$ cat config.mk
export PLATFORM = asap7
export DESIGN_NAME = traffic_ctrl
export DESIGN_NICKNAME = d
export VERILOG_FILES = /design/src/rtl/traffic_ctrl.sv
export SDC_FILE = /design/constraint.sdc
export NUM_CORES = 1
export LEC_CHECK = 0
export BUFFER_PORTS_ARGS = -buffer_cell BUFx2_ASAP7_75t_R
export CORE_MARGIN = 1
export CORE_UTILIZATION = 32
export CORNER = WC
export CTS_CLUSTER_SIZE = 12
export DETAILED_ROUTE_END_ITERATION = 16
export GPL_ROUTABILITY_DRIVEN = 0
export GPL_TIMING_DRIVEN = 0
export REMOVE_ABC_BUFFERS = 1
export SYNTH_ARGS = -nofsm -noshare
export SYNTH_HDL_FRONTEND = slang
export SYNTH_SLANG_ARGS = --single-unit
$ cat constraint.sdc
# times in ps, capacitances in fF
create_clock -name clk -period 740 [get_ports clk]
set_clock_uncertainty 15 [all_clocks]
set_input_delay 148 -clock clk [delete_from_list [all_inputs] [get_ports clk]]
set_output_delay 148 -clock clk [all_outputs]
set_load 5 [all_outputs]
$ cat src/rtl/traffic_ctrl.sv
// traffic_ctrl: timed light-phase sequencer with latched pedestrian walk phase.
// Define TRAFFIC_BLINK_EN to blink yellow/off while disabled.
module traffic_ctrl #(
  parameter int C_CLK_FRQ   = 100000000,
  parameter int C_GREEN_MS  = 5000,
  parameter int C_YELLOW_MS = 2000,
  parameter int C_RED_MS    = 4000,
  parameter int C_WALK_MS   = 3000,
  parameter int C_BLINK_MS  = 500
) (
  input  logic       clk,
  input  logic       rstb,
  input  logic       inEn,
  input  logic       inWalkReq,
  output logic [2:0] outSel,
  output logic       outWalkPend,
  output logic       outWalkAck
);
  localparam int P = C_CLK_FRQ / 1000;
  localparam int PW = P > 1 ? $clog2(P) : 1;
  localparam int M1 = C_GREEN_MS > C_YELLOW_MS ? C_GREEN_MS : C_YELLOW_MS;
  localparam int M2 = C_RED_MS > C_WALK_MS ? C_RED_MS : C_WALK_MS;
  localparam int M3 = M1 > M2 ? M1 : M2;
  localparam int MAXD = M3 > C_BLINK_MS ? M3 : C_BLINK_MS;
  localparam int MW = $clog2(MAXD + 1);
  typedef enum logic [2:0] {
    S_RED    = 3'b000,
    S_GREEN  = 3'b001,
    S_YELLOW = 3'b010,
    S_WALK   = 3'b011,
    S_OFF    = 3'b100
  } state_t;
  state_t          state_q, state_d;
  logic [PW-1:0]   pre_q, pre_d;
  logic [MW-1:0]   ms_q, ms_d, dur;
  logic [2:0]      sel_q, sel_d;
  logic            pend_q, pend_d, ack_q, ack_d;
  logic            tick, done, clr, enter_walk;
`ifdef TRAFFIC_BLINK_EN
  logic            blink_q, blink_d;
`endif
  always_comb begin
    dur = state_q == S_RED    ? MW'(C_RED_MS) :
          state_q == S_GREEN  ? MW'(C_GREEN_MS) :
          state_q == S_YELLOW ? MW'(C_YELLOW_MS) :
          state_q == S_WALK   ? MW'(C_WALK_MS) : MW'(C_BLINK_MS);
    tick = pre_q == PW'(P - 1);
    done = tick && (ms_q + MW'(1) == dur);
    state_d = !inEn ? S_OFF :
              state_q == S_OFF ? S_RED :
              !done ? state_q :
              state_q == S_RED ? S_GREEN :
              state_q == S_GREEN ? S_YELLOW :
              state_q == S_YELLOW ? (pend_q ? S_WALK : S_RED) : S_RED;
    enter_walk = state_d == S_WALK && state_q != S_WALK;
    pend_d = (!inEn || enter_walk) ? 1'b0 : pend_q | (inWalkReq && state_q != S_WALK);
    ack_d = enter_walk;
`ifdef TRAFFIC_BLINK_EN
    // counters keep running in OFF to time the blink
    clr = state_d != state_q;
    blink_d = state_d != S_OFF ? 1'b0 : (state_q == S_OFF && done) ? ~blink_q : blink_q;
    sel_d = (state_d == S_OFF && blink_d) ? S_YELLOW : state_d;
`else
    clr = state_d != state_q || state_q == S_OFF;
    sel_d = state_d;
`endif
    pre_d = (clr || tick) ? '0 : pre_q + PW'(1);
    ms_d = (clr || done) ? '0 : ms_q + MW'(tick);
  end
  always_ff @(posedge clk or negedge rstb) begin
    if (!rstb) begin
      state_q <= S_OFF;
      sel_q   <= S_OFF;
      pre_q   <= '0;
      ms_q    <= '0;
      pend_q  <= 1'b0;
      ack_q   <= 1'b0;
`ifdef TRAFFIC_BLINK_EN
      blink_q <= 1'b0;
`endif
    end else begin
      state_q <= state_d;
      sel_q   <= sel_d;
      pre_q   <= pre_d;
      ms_q    <= ms_d;
      pend_q  <= pend_d;
      ack_q   <= ack_d;
`ifdef TRAFFIC_BLINK_EN
      blink_q <= blink_d;
`endif
    end
  end
  assign outSel      = sel_q;
  assign outWalkPend = pend_q;
  assign outWalkAck  = ack_q;
endmodule

* Word-level counts from Yosys, hierarchy flattened
Index checks and enable logic that the tools add are counted.
** Storage, ports and cells
- Register bits :: 35
- Bits in latches :: 0
- Memory bits (writable) :: 0
- Bits in read-only memories :: 0
- Input port bits :: 4
- Output and inout port bits :: 5
- Logic and storage cells :: 41
- Memories :: 0
** Operators by class
- Add/subtract/negate cells :: 3
- Multipliers :: 0
- Div/mod/pow operators :: 0
- $lt $le $gt $ge :: 0
- Eq/ne operators :: 9
- Shift operators :: 0
- Multiplexer cells :: 14
- Bitwise logic cells :: 1
- Reductions and logical operators :: 9
** Operators with widths (number)
- 13-bit two-way mux :: 3
- 12-bit two-way mux :: 2
- 17-bit by 1-bit adder with 17-bit output (second input constant) :: 1
- 17-bit equality test (second input constant) :: 1
- 17-bit two-way mux :: 1
- 13-bit by 1-bit adder with 13-bit output :: 1
- 13-bit by 1-bit adder with 13-bit output (second input constant) :: 1
- 13-bit equality test :: 1
- 3-bit by 2-bit equality test with 1-bit output (second input constant) :: 3
- 3-bit two-way mux :: 3
- 2-bit two-way mux :: 4
- 1-bit logical OR :: 4
- 3-bit by 1-bit equality test with 1-bit output (second input constant) :: 1
- 3-bit equality test (second input constant) :: 1
- 1-bit logical AND :: 3
- 3-bit logical NOT :: 1
- 3-bit by 2-bit != test with 1-bit output (second input constant) :: 1
- 3-bit != test :: 1
- 1-bit logical NOT :: 1
- 1-bit two-way mux :: 1
- 1-bit OR :: 1

* Depth between registers and ports, before layout
Gate-level depths: netlist (run 1).
- Depth in word-level cells :: 14
- Depth in mapped cells :: 10
- Gate-level depth less buffers :: 7

* Worst setup path before layout (run 1)
Ideal clock, no wire load.
- Kind :: reg2reg
- Start :: register pre_q[0]
- End :: register pre_q[16]
- Setup time :: 35.2 ps
- Arrival :: 571.7 ps
- Required time :: 689.8 ps
- Setup slack :: 118.1 ps
- Cell stages (with the launch flop) :: 9
- Buffers on the path :: 1
- Clock period less this slack :: 621.9 ps
- Cell sequence :: DFFASRHQNx1 OR5x1 BUFx3 OR5x1 OR4x1 OR3x1 NOR3x1 XNOR2x1 AND3x2
** On the way
- Word-level cells in the longest chain between the ends :: 9
- Elaborated cells on any way between the ends :: 10
- Those cells by class :: add/sub: 1; eq/ne: 2; mux: 4; reduce/logical: 3
** RTL lines
- start: declaration :: line 34 : logic [PW-1:0] pre_q, pre_d;
- start signal: assignment :: line 84 : pre_q <= pre_d;
- 17-bit equality test :: line 47 : tick = pre_q == PW'(P - 1);
- 1-bit logical AND :: line 48 : done = tick && (ms_q + MW'(1) == dur);
- 3-bit two-way mux :: line 51 : !done ? state_q :
- 3-bit two-way mux :: line 50 : state_q == S_OFF ? S_RED :
- 3-bit two-way mux :: line 49 : state_d = !inEn ? S_OFF :
- 3-bit != test :: line 64 : clr = state_d != state_q || state_q == S_OFF;
- 1-bit logical OR :: line 64
- 1-bit logical OR :: line 67 : pre_d = (clr || tick) ? '0 : pre_q + PW'(1);
- 17-bit two-way mux (*) :: line 67
- net pre_d[16] :: line 34
The timed path passes the listed nets; every way through them passes the cells marked *.

* Worst setup path after layout (run 1)
- Start :: register pre_q[0]
- End :: register ms_q[8]
** On the way
- Word-level cells in the longest chain between the ends :: 9
- Elaborated cells on any way between the ends :: 10
- Those cells by class :: add/sub: 1; eq/ne: 2; mux: 4; reduce/logical: 3
** RTL lines
- 17-bit equality test (*) :: line 47
- branches (longest 7 deep; another with 13-bit by 1-bit adder with 13-bit output)
- 13-bit two-way mux (*) :: line 68 : ms_d = (clr || done) ? '0 : ms_q + MW'(tick);
- net ms_d[8] :: line 35 : logic [MW-1:0] ms_q, ms_d, dur;
- end signal: assignment :: line 85 : ms_q <= ms_d;
- end: declaration :: line 35
Mark *: on every way through the listed nets, which the timed path passes.

==> results of run 1 <==
area by class of cell:
type                    count  area (um^2)  area share
clock buffers               6        0.437      0.0116
tie cells                  35         1.53      0.0407
flip-flops and latches     35         13.3       0.353
repair buffers             10        0.875      0.0233
inverters                  20        0.875      0.0233
multi-input cells         166         18.3       0.487
clock inverters             2        0.146     0.00388
well taps                  74         2.16      0.0574
stage by stage:
stage | instance area (um^2) | hold slack (ps) | setup slack (ps) | total power [W] | TNS [ps]
final | 37.6 | 88.7 | 34.1 | 0.0000535 | 0
after global routing | 37.6 | 88.9 | 19.0 | 0.0000562 | 0
after CTS | 37.5 | 87.4 | 6.40 | 0.0000544 | 0
after detailed placement | 36.9 | 86.4 | 16.3 | 0.0000314 | 0
after global placement | 36.6 | 87.5 | -0.651 | 0.0000314 | -0.751
after floorplan | 33.9 | 82.4 | 81.4 | 0.0000296 | 0
per-layer routing:
layer	GRT usage	up-vias
M6	0	0
M7	0	-
M4	0.0120	16
M2	0.104	1268
M3	0.0929	80
M5	0.0201	0
M1	-	862
registers in the layout, indices dropped and copies added, names as in the netlist:
register	cells
state_q	3
ms_q	13
outWalkAck	1
outWalkPend	1
pre_q	17
worst reg2reg max path, stage by stage (launching register included):
cell         delay, ps
DFFASRHQNx1        127
OR5x1              115
OR4x1              104
BUFx6f              53
BUFx6f              37
OR5x1               79
AO211x2             50
OA21x2              71
AND2x2              52
kinds of logic (layout without fill, tap and decap cells):
kind of cell | after synthesis | after routing
xor gates and xnor gates | 20 | 20
other | 1 | 35
AOI/OAI and AO/OA | 35 | 36
buffers and inverters | 37 | 38
DFF | 35 | 35
and+or+nand+nor | 110 | 110
placed cells by master (no fill, tap or decap), drive strengths merged, types with 3 or more instances in the layout:
cell,n
NOR3,3
NAND2,12
OR4,10
AND3,17
XNOR2,11
OR2,9
OA21,9
BUF,16
OR3,21
AO21,6
INV,22
TIEHI,35
AND4,10
OA211,3
AND2,10
XOR2,9
DFFASRHQN,35
OR5,5
NOR2,9
OAI21,9
worst max path at each step:
| stage | startpoint | endpoint | slack (ps) | cells past startpoint |
|---|---|---|---|---|
| floorplan | pre_q[0] | ms_q[0] | 81 | 6 |
| global placement | pre_q[0] | pre_q[9] | -0.7 | 6 |
| detailed placement | pre_q[0] | ms_q[6] | 16 | 8 |
| CTS | pre_q[0] | ms_q[8] | 6 | 8 |
| global route | pre_q[0] | ms_q[8] | 19 | 8 |
| finish | pre_q[0] | ms_q[8] | 34 | 8 |
power by group:
part	total, W	switching [W]	internal, W	leakage (nW)
registers	0.0000250	0.000000557	0.0000244	64.2
clock network	0.0000228	0.0000154	0.00000735	7.78
logic	0.00000565	0.00000386	0.00000149	304
==> results.py, run 1 <==
metrics = {
    "status": {
        "status": "finished clean",
    },
    "clock_tree": {
        "clock_sinks": 35,
        "cts_resized": 0,
        "htreeDepth": 2,
        "clk_latency_ps": 83,
        "clk_path_buf_depth": 2,
        "post-cts-setup-buffer-count": 0,
        "cts_made_buffers": 5,
        "clk_pin_slew_ps": 57,
        "cts_tree": "built",
        "cts_hold_buffers": 0,
        "clockRootBuffer": "BUFx2",
    },
    "setup_path": {
        "critPathBufInv": 2,
        "path_cells": "OR5x1 -> OR4x1 -> BUFx6f -> BUFx6f -> OR5x1 -> AO211x2 -> OA21x2 -> AND2x2",
        "path_max_fanout": 15,
        "worst-r2r-cell-count": 8,
        "cp_slowest_cell": "DFFASRHQNx1",
        "cp.arrival_ps": 767,
        "path_class": "reg2reg",
        "cp_slowest_stage_delay_ps": 127,
        "worstPathRequired_ps": 802,
        "cp-end-kind": "register",
        "ff2ff_setup_slack_ps": 34,
        "start_kind": "register",
        "r2r-end": "ms_q[8]",
        "cp_top_family": "simple AND/OR/NAND/NOR gates",
        "r2r-start": "pre_q[0]",
    },
    "timing": {
        "slew_headroom": 0.243,
        "setup_viol": 0,
        "fin_crit_sh": 0.954,
        "fmax_ghz": 1.42,
        "hold_viol_final": 0,
        "maxSlewViolCount": 0,
        "period_minus_slack_ps": 706,
        "tightest_slew_ps": 242,
        "rsz0062_at_grt": "false",
    },
    "route": {
        "drt-total-wl_um": 575,
        "maxUsedRoutingLayer": "M5",
        "detailedRoute.firstPassIterationCount": 3,
        "drt_iter0_drc": 48,
        "vias": 2226,
        "wl_per_cell_um": 1.65,
        "vias_per_cell": 6.40,
        "antenna_left": 0,
        "routedLengthm2_um": 232,
        "wl_m3_um": 296,
        "wl_m4_um": 29,
        "drc": 0,
    },
    "layout": {
        "fin_cells": 348,
        "drive_gt1_frac": 0.266,
        "fin_nets": 277,
        "n_antenna_cell": 0,
        "nFillCells": 517,
        "area_delta_synth_final_pct": 11.4,
        "fin_util": 0.369,
    },
    "synthesis": {
        "synth.avg_cell_area_um2": 0.142,
        "syn-instance-count": 238,
        "synthTopCellsByCount": "DFFASRHQNx1 (35), OR3x1 (21), INVx1 (20)",
        "synth_compound_area_frac": 0.133,
        "ys_types": 31,
        "yosysMostFrequentCell": "DFFASRHQNx1",
        "ys_top_cells_by_area": "DFFASRHQNx1 (39%), OR3x1 (5.4%), XNOR2x2 (4.3%), XOR2x2 (4.3%), AND3x1 (4.1%)",
        "synth_ff_type": "DFFASRHQNx1",
        "ys_seq_area_frac": 0.393,
        "synth_comb_area_leader": "simple AND/OR/NAND/NOR gates",
        "ys_ff_latch": 35,
        "yosys.area.top_type_share": 0.393,
        "async_reset_ff_frac": 1.00,
        "yosysWarnings": 1,
        "synth_xor_area_frac": 0.0959,
        "synth_fa_ha_area_frac": 0,
        "yosys.area_share.simple": 0.311,
        "yosys.area.top_type": "DFFASRHQNx1",
        "synthesis.area_um2": 33.8,
    },
    "floorplanning": {
        "start_util": 0.331,
        "design.core.area_um2": 102,
        "rows": 37,
        "die-area_um2": 151,
        "die_w_um": 12.3,
        "io_pins": 9,
        "die_h_um": 12.3,
    },
    "pwr": {
        "leakagePower_nw": 376,
        "irDropWorstVdd_mv": 0.501,
        "power.density_mw_per_mm2": 1420,
    },
    "global_route": {
        "grt_pass1_vias": 2048,
        "grt_max_degree": 36,
        "track_usage": 0.0467,
        "grt_overflow_total": 0,
        "grt_pass1_wl_um": 914,
    },
    "min_path": {
        "hold_depth": 2,
        "worst_hold_path.endpoint": "pre_q[4]",
        "hold_class": "reg2reg",
        "min_from": "pre_q[4]",
    },
    "place": {
        "dp.cells": 339,
        "place_hpwl_um": 377,
        "numPortBuffers": 8,
    },
    "run": {
        "cap_violations": 0,
    },
}
No activity file was read; power rests on OpenSTA's default activity.
==> run 2, diff against run 1 <==
--- a/config.mk
+++ b/config.mk
@@ -6,6 +6,7 @@
 export NUM_CORES = 1
 export LEC_CHECK = 0
 export BUFFER_PORTS_ARGS = -buffer_cell BUFx2_ASAP7_75t_R
+export CORE_ASPECT_RATIO = 1.4
 export CORE_MARGIN = 1
 export CORE_UTILIZATION = 32
 export CORNER = WC
@@ -14,6 +15,7 @@
 export GPL_ROUTABILITY_DRIVEN = 0
 export GPL_TIMING_DRIVEN = 0
 export REMOVE_ABC_BUFFERS = 1
+export SETUP_SLACK_MARGIN = 5.0
 export SYNTH_ARGS = -nofsm -noshare
 export SYNTH_HDL_FRONTEND = slang
 export SYNTH_SLANG_ARGS = --single-unit
==> results.py, run 2 (synthesis results as in run 1) <==
metrics = {
    "setup_path": {
        "path_max_fanout": 30,
        "r2r-start": "ms_q[0]",
        "path_class": "reg2reg",
        "worstPathRequired_ps": 776,
        "cp-end-kind": "register",
        "worst-r2r-cell-count": 7,
        "cp.arrival_ps": 746,
        "r2r-end": "pre_q[13]",
        "ff2ff_setup_slack_ps": 30,
        "cp-startpoint": "ms_q[0]",
        "start_kind": "register",
    },
    "layout": {
        "n_antenna_cell": 0,
        "drive_gt1_frac": 0.264,
        "fin_cells": 361,
        "final_cell_mix": "DFFASRHQNx1 (35), TIEHIx1 (35), OR3x1 (21), INVx1 (20), AND3x1 (16)",
        "fin_nets": 276,
        "top_regs": "pre_q (17), ms_q (13), state_q (3)",
        "nFillCells": 525,
        "regMostFlops": "pre_q",
        "area_delta_synth_final_pct": 13.4,
        "fin_util": 0.373,
        "largest_reg_flops": 17,
    },
    "clock_tree": {
        "post-cts-setup-buffer-count": 0,
        "cts_tree": "built",
        "cts_made_buffers": 5,
        "clk_latency_ps": 80,
        "htreeDepth": 2,
        "clockRootBuffer": "BUFx4",
        "clock_sinks": 35,
        "cts_hold_buffers": 0,
        "cts_resized": 0,
        "clk_path_buf_depth": 2,
        "clk_pin_slew_ps": 34,
    },
    "timing": {
        "slew_headroom": 0.267,
        "tightest_slew_ps": 235,
        "hold_viol_final": 0,
        "fin_tns_setup_ps": 0,
        "rsz0062_at_grt": "false",
        "period_minus_slack_ps": 710,
        "setup_viol": 0,
        "fmax_ghz": 1.41,
        "maxSlewViolCount": 0,
        "fin_crit_sh": 0.959,
    },
    "global_route": {
        "grt_overflow_total": 0,
        "use_m3": 0.109,
        "grt_pass1_wl_um": 962,
        "m4_usage": 0.0114,
        "top_usage_layer": "M3",
        "grt_pass1_vias": 2170,
        "grt_max_degree": 36,
        "use_m2": 0.101,
        "track_usage": 0.0487,
    },
    "pwr": {
        "p_total_w": 0.0000632,
        "power.density_mw_per_mm2": 1650,
        "irDropWorstVdd_mv": 0.591,
        "leakagePower_nw": 383,
    },
    "place": {
        "numPortBuffers": 8,
        "dp.cells": 353,
        "place_hpwl_um": 398,
    },
    "min_path": {
        "hold_depth": 2,
        "hold_class": "reg2reg",
        "min_from": "pre_q[4]",
        "worst_hold_path.endpoint": "pre_q[4]",
    },
    "floorplanning": {
        "die_h_um": 14.2,
        "die_w_um": 10.7,
        "start_util": 0.329,
        "design.core.area_um2": 103,
        "io_pins": 9,
        "rows": 44,
        "die-area_um2": 151,
    },
    "route": {
        "antenna_left": 0,
        "vias": 2216,
        "drt_iter0_drc": 55,
        "wl_per_cell_um": 1.57,
        "detailedRoute.firstPassIterationCount": 2,
        "drt-total-wl_um": 566,
        "vias_per_cell": 6.14,
        "drc": 0,
    },
    "run": {
        "cap_violations": 0,
    },
    "status": {
        "status": "finished clean",
    },
}
run 2: cell types whose count changed in the layout (fill, tap and decap cells not counted), sizes merged:
cell,previous run,this run
BUF,16,17
INV,22,21
OA21,9,8
run 2: worst max-delay path, stage by stage, from the launching register on:
cell and delay, ps:
DFFASRHQNx1 143, OR5x1 143, OR3x1 82, XNOR2x1 40, AOI221x1 32, OR2x2 47
OA21x2 102, AND4x1 70
run 2: power breakdown:
group / internal [W] / leakage (nW) / switching, W
combinational: 0.00000142 / 303 / 0.00000377
sequential: 0.0000245 / 64.2 / 0.000000562
clock: 0.0000172 / 16.3 / 0.0000153
run 2: worst max-delay path by stage:
stage	endpoint	cells past startpoint	slack, ps
finish	pre_q[13]	7	30
global route	pre_q[10]	7	9
CTS	pre_q[13]	7	32
detailed placement	pre_q[13]	7	35
global placement	pre_q[6]	6	5
floorplan	ms_q[0]	6	81
run 2: stage by stage:
step / setup WS (ps) / cell area (um^2) / hold WS [ps]
finish: 30.0 / 38.3 / 88.7
global route: 8.97 / 38.3 / 94.2
CTS: 31.8 / 38.3 / 88.4
detailed placement: 35.2 / 37.3 / 87.9
global placement: 5.01 / 37.0 / 85.7
floorplan: 81.4 / 33.9 / 82.4
run 2: cell type report:
class	instances	area (um^2)	area share
inverters	20	0.875	0.0228
clock inverters	1	0.0875	0.00228
flip-flops and latches	35	13.3	0.347
clock buffers	7	0.860	0.0225
repair buffers	10	0.875	0.0228
well taps	88	2.57	0.0670
multi-input cells	165	18.2	0.476
tie cells	35	1.53	0.0400
run 2: metal layers:
metal  vias to the layer above  part of all wire  wire (um)
M1                         857                 -          -
M2                        1294              0.41        232
M3                          55              0.54        304
M4                          10             0.035         20
M5                           0             0.014          8
M6                           0                 0          0
M7                           -                 0          0
